### src/rtl/dtw_seq_loader.sv
// dtw_seq_loader: captures the R sequence from the input stream, buffers it
// through a small FIFO while the shared memory port is contended, writes it
// to R_BASE.., then kicks the DTW core and waits for it to finish.
module dtw_seq_loader #(
    parameter int SEQ_LEN    = 20,
    parameter int R_BASE     = 'h3C0,
    parameter int FIFO_DEPTH = 4,
    parameter int DATA_W     = 32,
    parameter int ADDR_W     = 10
) (
    input  logic              clk,
    input  logic              nrst,
    input  logic [DATA_W-1:0] dtw_in,
    input  logic              dtw_valid,
    output logic              mem_req,
    input  logic              mem_gnt,
    output logic [ADDR_W-1:0] mem_addr,
    output logic [DATA_W-1:0] mem_data,
    output logic              mem_WR,
    output logic              mem_CS,
    output logic              start,
    input  logic              core_done,
    output logic              busy,
    output logic              err_short,
    output logic              err_ovf
);

    localparam int CNT_W = $clog2(SEQ_LEN + 1);
    localparam int PTR_W = $clog2(FIFO_DEPTH);

    typedef enum logic [2:0] {
        IDLE,
        LOAD,
        FLUSH,
        START,
        WAIT_CORE
    } state_t;

    state_t state, state_nxt;

    // FIFO pointers carry one extra bit so full and empty are distinguishable.
    logic [PTR_W:0]    wr_ptr, rd_ptr, fifo_occ;
    logic              fifo_empty, fifo_full;
    logic [DATA_W-1:0] fifo_data [FIFO_DEPTH];
    // Each entry remembers its slot so a dropped word leaves a hole instead
    // of shifting every later word down one address.
    logic [CNT_W-1:0]  fifo_slot [FIFO_DEPTH];

    logic [CNT_W-1:0]  in_cnt;   // words accepted (including dropped ones)
    logic [CNT_W-1:0]  wr_idx;   // slots resolved (written or dropped)

    logic accept, push, pop, drop, clear, set_short, set_ovf;

    function automatic logic [ADDR_W-1:0] slot_addr(input logic [CNT_W-1:0] slot);
        return ADDR_W'(R_BASE) + ADDR_W'(slot);
    endfunction

    assign fifo_occ   = wr_ptr - rd_ptr;
    assign fifo_empty = (wr_ptr == rd_ptr);
    assign fifo_full  = (fifo_occ == (PTR_W + 1)'(FIFO_DEPTH));
    assign busy       = (state != IDLE);

    // State register.
    always_ff @(posedge clk or negedge nrst) begin
        if (!nrst) begin
            state <= IDLE;
        end else begin
            state <= state_nxt;
        end
    end

    // Next-state logic plus the FIFO push/pop and error strobes.
    always_comb begin
        state_nxt = state;
        accept    = 1'b0;
        pop       = 1'b0;
        clear     = 1'b0;
        set_short = 1'b0;
        set_ovf   = 1'b0;
        start     = 1'b0;
        mem_req   = 1'b0;
        case (state)
            IDLE: begin
                if (dtw_valid) begin
                    accept    = 1'b1;
                    state_nxt = LOAD;
                end
            end
            LOAD: begin
                mem_req = !fifo_empty;
                if (dtw_valid) begin
                    accept = 1'b1;
                    pop    = !fifo_empty && mem_gnt;
                    if (in_cnt == CNT_W'(SEQ_LEN - 1)) begin
                        state_nxt = FLUSH;
                    end
                end else begin
                    // Stream broke mid-sequence: abandon the load without
                    // issuing this cycle's write.
                    set_short = 1'b1;
                    clear     = 1'b1;
                    state_nxt = IDLE;
                end
            end
            FLUSH: begin
                mem_req = !fifo_empty;
                pop     = !fifo_empty && mem_gnt;
                set_ovf = dtw_valid;
                if (wr_idx == CNT_W'(SEQ_LEN)) begin
                    state_nxt = START;
                end
            end
            START: begin
                start     = 1'b1;
                set_ovf   = dtw_valid;
                state_nxt = WAIT_CORE;
            end
            WAIT_CORE: begin
                set_ovf = dtw_valid;
                if (core_done) begin
                    clear     = 1'b1;
                    state_nxt = IDLE;
                end
            end
            default: begin
                clear     = 1'b1;
                state_nxt = IDLE;
            end
        endcase
        // A full FIFO can still take a word when one leaves in the same cycle.
        push = accept && (!fifo_full || pop);
        drop = accept && fifo_full && !pop;
        if (drop) begin
            set_ovf = 1'b1;
        end
    end

    // FIFO pointers and sequence counters.
    always_ff @(posedge clk or negedge nrst) begin
        if (!nrst) begin
            wr_ptr <= '0;
            rd_ptr <= '0;
            in_cnt <= '0;
            wr_idx <= '0;
        end else if (clear) begin
            wr_ptr <= '0;
            rd_ptr <= '0;
            in_cnt <= '0;
            wr_idx <= '0;
        end else begin
            if (push) wr_ptr <= wr_ptr + (PTR_W + 1)'(1);
            if (pop) rd_ptr <= rd_ptr + (PTR_W + 1)'(1);
            if (accept) in_cnt <= in_cnt + CNT_W'(1);
            if (pop || drop) wr_idx <= wr_idx + CNT_W'(1);
        end
    end

    // FIFO storage; contents are meaningful only between the pointers.
    always_ff @(posedge clk) begin
        if (push) begin
            fifo_data[wr_ptr[PTR_W-1:0]] <= dtw_in;
            fifo_slot[wr_ptr[PTR_W-1:0]] <= in_cnt;
        end
    end

    // Memory write stage: a popped word is presented for exactly one cycle.
    always_ff @(posedge clk or negedge nrst) begin
        if (!nrst) begin
            mem_CS   <= 1'b1;
            mem_WR   <= 1'b0;
            mem_addr <= '0;
            mem_data <= '0;
        end else if (pop) begin
            mem_CS   <= 1'b0;
            mem_WR   <= 1'b1;
            mem_addr <= slot_addr(fifo_slot[rd_ptr[PTR_W-1:0]]);
            mem_data <= fifo_data[rd_ptr[PTR_W-1:0]];
        end else begin
            mem_CS <= 1'b1;
            mem_WR <= 1'b0;
        end
    end

    // Sticky error flags, cleared only by reset.
    always_ff @(posedge clk or negedge nrst) begin
        if (!nrst) begin
            err_short <= 1'b0;
            err_ovf   <= 1'b0;
        end else begin
            if (set_short) err_short <= 1'b1;
            if (set_ovf) err_ovf <= 1'b1;
        end
    end

endmodule

### config.mk
export PLATFORM = ihp-sg13g2
export DESIGN_NAME = dtw_seq_loader
export DESIGN_NICKNAME = d
export VERILOG_FILES = /design/src/rtl/dtw_seq_loader.sv
export SDC_FILE = /design/constraint.sdc
export NUM_CORES = 1
export LEC_CHECK = 0
export ABC_AREA = 1
export BUFFER_PORTS_ARGS = -buffer_cell sg13g2_buf_2
export CAP_MARGIN = 10
export CORE_MARGIN = 20
export CORE_UTILIZATION = 53
export CTS_CLUSTER_DIAMETER = 200
export DETAILED_ROUTE_END_ITERATION = 6
export GPL_TIMING_DRIVEN = 0
export PLACE_DENSITY = 0.76
export SYNTH_ARGS = -nofsm -noshare
export SYNTH_HDL_FRONTEND = slang
export SYNTH_SLANG_ARGS = --single-unit
### constraint.sdc
create_clock -name clk -period 1.35 [get_ports clk]
set_input_delay 0 -clock clk [delete_from_list [all_inputs] [get_ports clk]]
set_output_delay 0 -clock clk [all_outputs]
set_load 0.05 [all_outputs]
Word level (Yosys, flattened, before mapping)
Memories as Yosys holds them, arrays and structs flattened. A register that Yosys moved wholly into a read port is not among the register bits.
Cells that the tools add are included.
{"block": "totals", "ff_bits": 33, "latch_bits": 0, "ramBits": 148, "mem_bits_ro": 0, "out_inout_bits": 49, "elab_cells": 81, "mem_count": 2}
{"memory": "fifo_data", "words": 4, "word_bits": 32, "rd": 1, "rd_ports_with_merged_regs": 1, "wr": 1, "line": "44", "source": "logic [DATA_W-1:0] fifo_data [FIFO_DEPTH];"}
{"memory": "fifo_slot", "words": 4, "word_bits": 5, "rd": 1, "rd_ports_with_merged_regs": 0, "wr": 1, "line": "47", "source": "logic [CNT_W-1:0] fifo_slot [FIFO_DEPTH];"}
{"block": "op_classes", "addsub": 6, "multipliers": 0, "div_mod_pow": 0, "magnitude_cmp": 0, "n_eq_ne": 12, "shift": 0, "mux": 30, "bitwise_logic": 0, "n_reduce_logical": 21}
{"cell": "two-way mux 3 bit", "n": 9}
{"cell": "two-way mux 5 bit", "n": 4}
{"cell": "one-hot mux 3 bit (5 select lines)", "n": 1}
{"cell": "two-way mux 1 bit", "n": 14}
{"cell": "adder 5 x 1 -> 5 bit (second input constant)", "n": 2}
{"cell": "equality test 5 bit (second input constant)", "n": 2}
{"cell": "adder 7 x 6 -> 8 bit (first input constant)", "n": 1}
{"cell": "nonzero test 2 bit", "n": 4}
{"cell": "adder 3 x 1 -> 3 bit (second input constant)", "n": 2}
{"cell": "equality test 3 x 2 -> 1 bit (second input constant)", "n": 2}
{"cell": "equality test 3 bit (second input constant)", "n": 2}
{"cell": "inequality test 2 bit (second input constant)", "n": 3}
{"cell": "OR reduction 3 bit", "n": 2}
{"cell": "logical AND 1 bit", "n": 4}
{"cell": "logical NOT 1 bit", "n": 4}
{"cell": "AND reduction 4 bit", "n": 1}
{"cell": "OR reduction 2 bit", "n": 2}
{"cell": "equality test 3 x 1 -> 1 bit (second input constant)", "n": 1}
{"cell": "equality test 3 bit", "n": 1}
{"cell": "logical NOT 3 bit", "n": 1}
{"cell": "inequality test 3 bit (second input constant)", "n": 1}
{"cell": "one-hot mux 1 bit (3 select lines)", "n": 1}
{"cell": "nonzero test 3 bit", "n": 1}
{"cell": "subtractor 3 bit", "n": 1}
{"cell": "2 further kinds", "n": 3}

Longest topological paths before layout
Gate-level depths: netlist of the first run.
{"block": "logic_depth", "ltp_word": 10, "mapped_depth": 14, "ltp_nobuf": 11}

Worst setup path before layout of the first run
No wires, ideal clock.
{"block": "synth_timing", "path_type": "reg-to-reg", "from": "register state[2]", "to": "memory fifo_data[1][10]", "setup_ns": 0.118, "arrival_time_ns": 1.021, "slack_ns": 0.210, "path_stages_with_launch": 15, "period_less_slack_ns": 1.140, "path_cell_list": "dfrbpq_1 buf_8 inv_4 nand2_2 nor2_2 inv_1 nand2_2 nand2_2 nand2_2 buf_8 nand3_1 buf_8 buf_16 nand2_2 nand2_2"}
{"block": "synth_via", "elab_chain_len": 6}
{"item": "from (decl)", "line": "39", "source": "state_t state, state_nxt;"}
{"item": "from (signal assigned)", "line": "68", "source": "state <= state_nxt;"}
{"item": "equality test 3 x 2 -> 1 bit (tied with other cells)", "line": "82", "source": "case (state)"}
{"item": "one-hot mux 1 bit (2 select lines) or OR reduction 2 bit (tied branches)"}
{"item": "logical OR 1 bit or two-way mux 1 bit (tied branches)"}
{"item": "logical AND 1 bit *", "line": "131", "source": "push = accept && (!fifo_full || pop);"}
{"item": "two-way mux 1 bit *", "line": "160", "source": "if (push) begin"}
{"item": "two-way mux 1 bit (not written as such) *", "line": "161", "source": "fifo_data[wr_ptr[PTR_W-1:0]] <= dtw_in;"}
{"item": "to (decl)", "line": "44"}
Mark *: on every way between the ends. The rest lies on a longest branch, timed or not.

Worst setup path in the final report of the first run
{"block": "layout_timing", "from": "register state[2]", "to": "memory fifo_data[2][24]"}
Same word-level chain as after synthesis.

==> results of run 1 <==
## final cells by class
class	instances	area (um^2)	area share, %
Sequential cell	209	10200	37.3
Multi-Input combinational cell	783	7670	27.9
Buffer	103	1720	6.25
Inverter	57	325	1.18
Tie cell	149	1080	3.93
Timing Repair Buffer	307	5020	18.2
Clock inverter	1	5.44	0.0198
Clock buffer	34	1430	5.21
## registers in the layout, summed over array words and instances (netlist names)
| signal | flops |
|---|---|
| fifo_data | 128 |
| mem_data | 32 |
| fifo_slot | 20 |
| mem_addr | 6 |
| in_cnt | 5 |
| wr_idx | 5 |
| rd_ptr | 3 |
| state | 3 |
| wr_ptr | 3 |
| err_ovf | 1 |
| err_short | 1 |
| mem_CS | 1 |
| mem_WR | 1 |
## Yosys cell counts, types with 3 or more instances
cell type / number / area [um^2]
buf_16: 6 / 272
nand3_1: 20 / 181
o21ai_1: 115 / 1040
xnor2_1: 6 / 87.1
buf_4: 12 / 174
dfrbpq_1: 209 / 10200
nor2_1: 59 / 428
nor2b_1: 6 / 54.4
a21oi_1: 41 / 372
nand2b_1: 4 / 36.3
nor2_2: 3 / 32.7
nand2_1: 204 / 1480
buf_1: 63 / 457
inv_1: 56 / 305
nand2_2: 125 / 1360
nand4_1: 151 / 1640
buf_2: 14 / 127
mux2_1: 37 / 671
buf_8: 18 / 425
nor3_1: 10 / 90.7
## cells by family after synthesis
| logic type | count (synthesis) | synth area share, % |
|---|---|---|
| AOI/OAI and AO/OA | 156 | 7.25 |
| xor gates and xnor gates | 6 | 0.446 |
| DFF | 209 | 52.4 |
| muxes | 37 | 3.44 |
| buffers and inverters | 170 | 9.07 |
| other | 2 | 0.0743 |
| and+or+nand+nor | 584 | 27.3 |
## power by group
group / switching, mW / total (mW) / internal (mW)
registers: 1.20 / 13.4 / 12.2
clock network: 1.90 / 5.28 / 3.38
logic: 7.10 / 12.9 / 5.82
## worst max-delay path: cells and delay by family, from the launching register on
kind | cells | cell delay [ns]
buf+inv | 7 | 0.52
flops | 1 | 0.22
simple gates | 7 | 0.67
## placed cells by master, fill, tap and decap left out, drive strengths merged
cell / n
or2: 1
mux2: 37
nand3: 20
nand2b: 4
and2: 1
dlygate4sd3: 34
xnor2: 6
tielo: 1
nand4: 151
nor2: 62
tiehi: 148
o21ai: 115
nand2: 329
nor2b: 6
dfrbpq: 209
a21oi: 41
inv: 58
nor3: 10
buf: 410
## per-stage QoR
| stage | TNS (ns) | hold slack, ns |
|---|---|---|
| 2_1_floorplan | 0 | 0.0970 |
| 5_1_grt | -27.75 | 0.149 |
| 4_1_cts | -5.00 | 0.0769 |
| 3_5_place_dp | -93.83 | 0.206 |
| 3_3_place_gp | -0.198 | 0.201 |
| 6_report | -12.69 | 0.145 |
## path summary, 6_finish.rpt
kind                                        from               end  slack, ns  cells past startpoint
worst max register to register          state[2]  fifo_data[2][24]      -0.18                     14
min in group clk                         mem_gnt       mem_addr[8]       0.21                      7
worst min-delay path                        nrst       mem_data[3]       0.15                      2
worst max-delay path                    state[2]  fifo_data[2][24]      -0.18                     14
worst min register to register  fifo_data[1][18]  fifo_data[1][18]       0.28                      2
max in group asynchronous                   nrst          state[0]       0.59                      4
## repair_timing
item,CTS,global route
hold buffers,34,0
setup buffers,57,41
gates resized for setup,235,162
pin swaps,55,47
endpoints found under the hold margin,132,0
setup endpoints to repair,194,200
## routing by layer
layer / wire (um) / vias up
Metal5: 346 / -
Metal1: - / 4908
Metal4: 7310 / 35
Metal2: 27700 / 5182
Metal3: 23800 / 907
==> reports/metrics.yaml, run 1 <==
hold_viol: 0
top_usage_layer: "Metal2"
grt_pass1_vias: 10000
clockBufferDepth: 3
crit_path_top_delay_cell: "dfrbpq_2"
total_power_mw: 31.6
cts_tree: "done"
yosysSeqAreaShare_pct: 52.4
relSlewSlack_pct: 88.3
cts.sinks: 209
maxCapViolCount: 0
fin_ws_ns: -0.179
synth_cells: 1164
dieArea_um2: 53800
post-dp-hpwl_mm: 35.0
critPathCaptureType: "register"
synth_warnings: 1
row_count: 50
startpoint_type: "register"
first_pass_iters: 5
grt_pass1_wl_mm: 75.6
final_cells: 1643
grt_use_total_pct: 12.1
power.density_nw_per_um2: 1150
yosysUniqueCellTypes: 25
placed_area_um2: 22100
gp_congestion: 0.507
syn2layout_area_growth_pct: 40.8
arrival_ns: 1.71
core_area_um2: 36200
grt_use_metal4_pct: 0.970
final_util_pct: 76.0
clockRootBuffer: "buf_8"
io_pins: 86
crit_path_frequent_cell: "buf_16"
tightest_slew_ns: 0.294
path_max_fanout: 8
slew_viol_final: 0
fillers: 1338
layout-drive-gt1-share_pct: 29.5
totalWireLength_mm: 59.2
metal2_usage_pct: 30.3
synth_area_um2: 19500
failed_checks: "negative setup slack"
finalSetupViolCount: 177
peakVddDrop_uv: 23500
drc: 0
final_nets: 1679
use_metal3_pct: 18.6
path_class: "register to register"
drt-initial-drc-count: 1176
clock_latency_ns: 0.31
grt-ovfl-total: 0
ant_nets: 0
pre_cts_ws_ns: -0.862
clock-skew-final_ns: 0.0108
port_buffers: 84
outcome: "complete, but fails checks"
antenna_found_initial: 0
fin_crit_sh_pct: 113
fp.dieH_um: 232
synthFlopType: "dfrbpq_1"
h-tree-depth: 2
die_x_um: 232
drt-wirelength-per-cell_um: 36.0
ys_ff_latch: 209
vias_per_cell: 6.71
power.leakage_nw: 837
rsz0062_at_grt: "true"
nWellTaps: 0
vias: 11000
diodes: 0
start_util_pct: 53.9
syn_area_per_cell_um2: 16.8
drv_fanout: 0
crit_chain: "nor2_2 > nand3_1 > nand2_2 > nand2_2 > nand2_2 > buf_8 > buf_16 > buf_16 > buf_16 > buf_16 > buf_16 > buf_16 > nand4_1 > nand2_1"
fmax_ghz: 0.654
clk_pin_slew_ns: 0.03
dpl.cell_count: 1501
cp.required_ns: 1.53
hold_class: "input pin to asynchronous set/reset pin"
grt_max_degree: 9
slowest_delay_ns: 0.22
cts_buffers: 32
min_period_ns: 1.53
fin_area_um2: 27500
(Power assumes the default switching activity.)
==> run 2: changes to the inputs <==
--- a/config.mk
+++ b/config.mk
@@ -9,11 +9,11 @@
 export BUFFER_PORTS_ARGS = -buffer_cell sg13g2_buf_2
 export CAP_MARGIN = 10
 export CORE_MARGIN = 20
-export CORE_UTILIZATION = 53
+export CORE_UTILIZATION = 46
 export CTS_CLUSTER_DIAMETER = 200
 export DETAILED_ROUTE_END_ITERATION = 6
 export GPL_TIMING_DRIVEN = 0
-export PLACE_DENSITY = 0.76
+export PLACE_DENSITY = 0.67
 export SYNTH_ARGS = -nofsm -noshare
 export SYNTH_HDL_FRONTEND = slang
 export SYNTH_SLANG_ARGS = --single-unit
==> run 2 against run 1 <==
The flow still finishes with violations (negative setup slack); non-clock buffer count up 9; critical path type unchanged; register-to-register slack got worse by 0.03 ns; combinational power about the same; first-iteration DRC count shrank 35%; largest cell class unchanged; sequential power about the same.
==> reports/metrics.yaml, run 2 (synthesis gave the netlist of run 1 again) <==
outcome: "complete, but fails checks"
failed_checks: "negative setup slack"
dpl.cell_count: 1501
final_util_pct: 67.0
critPathCaptureType: "register"
port_buffers: 84
dieArea_um2: 60500
drc: 0
grt_max_degree: 9
diodes: 0
start_util_pct: 47.4
rsz0062_at_grt: "true"
totalWireLength_mm: 51.4
gp_congestion: 0.511
clockRootBuffer: "buf_8"
crit_family: "buffers and inverters"
layout-drive-gt1-share_pct: 29.4
arrival_ns: 1.74
clk_pin_slew_ns: 0.03
fmax_ghz: 0.643
largest_register_ff_count: 128
relSlewSlack_pct: 88.6
cellInternalPower_mw: 21.5
power.leakage_nw: 1120
fillers: 1869
grt-ovfl-total: 0
slowest_delay_ns: 0.18
crit_chain: "buf_8 > nor2_2 > nand3_1 > nand2_2 > buf_2 > nand2_2 > nand2_2 > buf_8 > buf_16 > buf_8 > buf_16 > buf_16 > buf_16 > nand4_1 > nand2_1"
finalSetupViolCount: 191
first_pass_iters: 4
vias_per_cell: 6.12
setup_tns_ns: -23.93
final_common_cell: "dfrbpq_1"
mostFrequentLayoutCells: "dfrbpq_1, nand2_1, nand2_2, nand4_1, tiehi"
crit_path_top_delay_cell: "dfrbpq_1"
clockPowerShare_pct: 16.9
grt_pass1_vias: 9754
clock_latency_ns: 0.31
rr_worst_depth: 15
fin_ws_ns: -0.205
syn2layout_area_growth_pct: 41.2
min_period_ns: 1.56
cp_num_buf_inv: 8
clock-skew-final_ns: 0.00918
tightest_slew_ns: 0.285
slew_viol_final: 0
switching_share_pct: 30.7
drv_fanout: 0
power.density_nw_per_um2: 1130
drt-wirelength-per-cell_um: 31.1
rr_endpoint: "fifo_data[2][0]"
peakVddDrop_uv: 33200
h-tree-depth: 2
post-dp-hpwl_mm: 36.0
p_comb_share_pct: 40.5
path_class: "register to register"
drt-initial-drc-count: 761
vias: 10100
cts_buffers: 32
row_count: 53
ant_nets: 0
r2r_slack_ns: -0.21
nWellTaps: 0
hold_viol: 0
clockBufferDepth: 3
cts_tree: "done"
die_x_um: 246
rr_startpoint: "state[2]"
maxCapViolCount: 0
fp.dieH_um: 246
startpoint_type: "register"
core_area_um2: 41200
cts.sinks: 209
io_pins: 86
crit_path_frequent_cell: "buf_16"
seqPwrFrac_pct: 42.7
cp.required_ns: 1.53
final_nets: 1688
antenna_found_initial: 0
power.switching_mw: 9.53
grt_pass1_wl_mm: 71.5
hold_class: "input pin to asynchronous set/reset pin"
fin_crit_sh_pct: 115
path_max_fanout: 8
final_cells: 1652
grt_use_total_pct: 10.2
==> run 2: what timing repair did <==
item                                   4_1_cts  5_1_grt
setup endpoints to repair                  191      198
endpoints found under the hold margin      131        0
gates resized for setup                    212      163
cloned                                       0        0
pin swaps                                   30       59
setup buffers                               56       45
hold buffers                                34        0
==> run 2: per-stage QoR <==
stage	total power, mW	worst slack, ns	hold slack (ns)	area [um^2]
2_1_floorplan	19.3	0.210	0.0970	20600
3_3_place_gp	21.7	-0.0739	0.202	21400
3_5_place_dp	22.5	-0.867	0.206	22100
4_1_cts	29.2	-0.0853	0.0817	25800
5_1_grt	32.3	-0.306	0.217	27600
6_report	31.1	-0.205	0.164	27600
==> run 2: how the worst max path moves through the flow <==
stage / from / endpoint / slack, ns / cells past startpoint
2_1_floorplan: state[2] / fifo_data[1][10] / 0.21 / 14
3_3_place_gp: rd_ptr[1] / mem_data[0] / -0.07 / 7
3_5_place_dp: rd_ptr[0] / fifo_slot[0][3] / -0.87 / 14
4_1_cts: state[2] / fifo_data[1][29] / -0.09 / 15
5_1_grt: state[2] / fifo_data[1][21] / -0.31 / 15
6_report: state[2] / fifo_data[2][0] / -0.21 / 15
==> run 2: layout make-up <==
type	instances	area, um^2	area share (%)
buffer	111	1930	7.02
clock buffer	34	1430	5.20
clock inverter	1	5.44	0.0197
inverter	57	323	1.17
multi-input combinational	783	7690	27.9
sequential	209	10200	37.1
tie	149	1080	3.92
timing repair buffer	308	4870	17.7
==> run 2: worst register-to-register path, stage delays in order (launching register included) <==
cell	delay, ns
dfrbpq_1	0.18
buf_8	0.08
nor2_2	0.07
nand3_1	0.15
nand2_2	0.06
buf_2	0.08
nand2_2	0.06
nand2_2	0.06
buf_8	0.09
buf_16	0.07
buf_8	0.07
buf_16	0.09
buf_16	0.09
buf_16	0.07
nand4_1	0.15
nand2_1	0.06
==> run 2: power by group through the flow <==
stage / registers (mW) / clock network [mW] / logic (mW)
after global placement: 13.2 / 0 / 8.54
after CTS: 13.2 / 5.24 / 10.8
after floorplan: 13.9 / 0 / 5.46
after global routing: 13.4 / 5.45 / 13.4
after detailed placement: 13.2 / 0 / 9.24
final: 13.2 / 5.24 / 12.6
==> run 2: per-layer routing <==
metal / routed length, um / up-vias / global-route usage, %
Metal5: 66 / - / 0
Metal3: 23000 / 454 / 17.3
Metal2: 25500 / 4722 / 24.2
Metal1: - / 4932 / -
Metal4: 2870 / 9 / 0.136
==> run 3: changes to the inputs <==
--- a/config.mk
+++ b/config.mk
@@ -14,6 +14,7 @@
 export DETAILED_ROUTE_END_ITERATION = 6
 export GPL_TIMING_DRIVEN = 0
 export PLACE_DENSITY = 0.67
+export RECOVER_POWER = 25
 export SYNTH_ARGS = -nofsm -noshare
 export SYNTH_HDL_FRONTEND = slang
 export SYNTH_SLANG_ARGS = --single-unit
==> run 3 against run 2 <==
The flow still finishes with violations (negative setup slack); clock skew is 0.00072 ns lower; routed wire length hardly changed; critical path depth stayed put; clock power hardly changed; die area stayed put; first-iteration DRC count stayed put; via count is 0.15% higher; largest power group unchanged.
==> reports/metrics.yaml, run 3 (synthesis gave the netlist of run 1 again) <==
grt_max_degree: 9
hold_viol: 0
crit_chain: "buf_8 > nor2_2 > nand3_1 > nand2_2 > buf_2 > nand2_2 > nand2_2 > buf_8 > buf_16 > buf_8 > buf_16 > buf_16 > buf_16 > nand4_1 > nand2_1"
tightest_slew_ns: 0.285
port_buffers: 84
clock-skew-final_ns: 0.00846
drc: 0
cts_buffers: 32
crit_path_frequent_cell: "buf_16"
maxCapViolCount: 0
hold_class: "input pin to asynchronous set/reset pin"
power.switching_mw: 9.54
final_nets: 1688
die_x_um: 246
crit_path_top_delay_cell: "dfrbpq_1"
grt_pass1_wl_mm: 71.5
setup_tns_ns: -23.50
post-dp-hpwl_mm: 36.0
drt-initial-drc-count: 761
startpoint_type: "register"
rr_worst_depth: 15
clockBufferDepth: 3
p_comb_share_pct: 40.4
drv_fanout: 0
fp.dieH_um: 246
cts_tree: "done"
slowest_delay_ns: 0.18
rr_startpoint: "state[2]"
clock_latency_ns: 0.31
r2r_slack_ns: -0.21
metal4_length_mm: 2.98
finalSetupViolCount: 191
drt-wirelength-per-cell_um: 31.2
clk_pin_slew_ns: 0.03
ant_nets: 0
gp_congestion: 0.511
grt_use_total_pct: 10.2
final_common_cell: "dfrbpq_1"
nWellTaps: 0
first_pass_iters: 4
grt_pass1_vias: 9754
cellInternalPower_mw: 21.5
largest_register_ff_count: 128
outcome: "complete, but fails checks"
power.leakage_nw: 1120
vias: 10100
start_util_pct: 47.4
grt-ovfl-total: 0
vias_per_cell: 6.13
cp.required_ns: 1.53
peakVddDrop_uv: 33100
min_period_ns: 1.56
relSlewSlack_pct: 88.6
io_pins: 86
mostFrequentLayoutCells: "dfrbpq_1, nand2_1, nand2_2, nand4_1, tiehi"
cts.sinks: 209
switching_share_pct: 30.7
total_power_mw: 31.1
failed_checks: "negative setup slack"
fin_ws_ns: -0.206
power.density_nw_per_um2: 1130
dieArea_um2: 60500
arrival_ns: 1.74
clockPowerShare_pct: 16.9
diodes: 0
final_util_pct: 67.0
h-tree-depth: 2
core_area_um2: 41200
row_count: 53
rr_endpoint: "fifo_data[2][0]"
fin_crit_sh_pct: 115
layout-drive-gt1-share_pct: 29.3
critPathCaptureType: "register"
slew_viol_final: 0
antenna_found_initial: 0
totalWireLength_mm: 51.5
clockRootBuffer: "buf_8"
syn2layout_area_growth_pct: 41.2
rsz0062_at_grt: "true"
seqPwrFrac_pct: 42.7
path_max_fanout: 8
path_class: "register to register"
wl_metal2_mm: 25.4
fmax_ghz: 0.643
metal3_length_mm: 23.0
run 3: power by group through the flow:
stage	clock [mW]	sequential, mW	combinational (mW)
after floorplan	0	13.9	5.46
after global placement	0	13.2	8.54
after detailed placement	0	13.2	9.24
after CTS	5.24	13.2	10.8
after global routing	5.45	13.4	13.4
final	5.25	13.2	12.6
run 3: layer usage:
| metal | part of all wire, % | track usage, % | vias up |
|---|---|---|---|
| Metal4 | 5.8 | 0.136 | 8 |
| Metal2 | 49 | 24.2 | 4729 |
| Metal1 | - | - | 4932 |
| Metal3 | 45 | 17.3 | 463 |
| Metal5 | 0.18 | 0 | - |
run 3: final cells by class:
cell class	instances	area (um^2)
Timing Repair Buffer	308	4860
Sequential cell	209	10200
Clock inverter	1	5.44
Tie cell	149	1080
Clock buffer	34	1430
Multi-Input combinational cell	783	7690
Fill cell	1870	13600
Buffer	111	1930
Inverter	57	323
run 3: stage by stage:
step | worst slack (ns) | hold slack (ns) | instance area [um^2] | cells
3_3_place_gp | -0.0739 | 0.202 | 21400 | 1395
5_1_grt | -0.306 | 0.217 | 27600 | 1652
6_report | -0.206 | 0.197 | 27600 | 1652
2_1_floorplan | 0.210 | 0.0970 | 20600 | 1311
3_5_place_dp | -0.867 | 0.206 | 22100 | 1501
4_1_cts | -0.0853 | 0.0817 | 25800 | 1625
run 3: timing repair:
item / CTS / global route
hold buffers: 34 / 0
endpoints found under the hold margin: 131 / 0
setup endpoints to repair: 191 / 198
gates resized for setup: 212 / 163
pin swaps: 30 / 59
setup buffers: 56 / 45
run 3: worst max-delay path by stage:
stage / startpoint / end / slack, ns / depth (start not counted)
floorplan: state[2] / fifo_data[1][10] / 0.21 / 14
finish: state[2] / fifo_data[2][0] / -0.21 / 15
global route: state[2] / fifo_data[1][21] / -0.31 / 15
global placement: rd_ptr[1] / mem_data[0] / -0.07 / 7
detailed placement: rd_ptr[0] / fifo_slot[0][3] / -0.87 / 14
CTS: state[2] / fifo_data[1][29] / -0.09 / 15
run 3: worst max-delay path, delay by kind of cell, from the launching register on:
family | cells | cell delay (ns)
buffers and inverters | 8 | 0.62
AND/OR/NAND/NOR | 7 | 0.61
flip-flops | 1 | 0.18
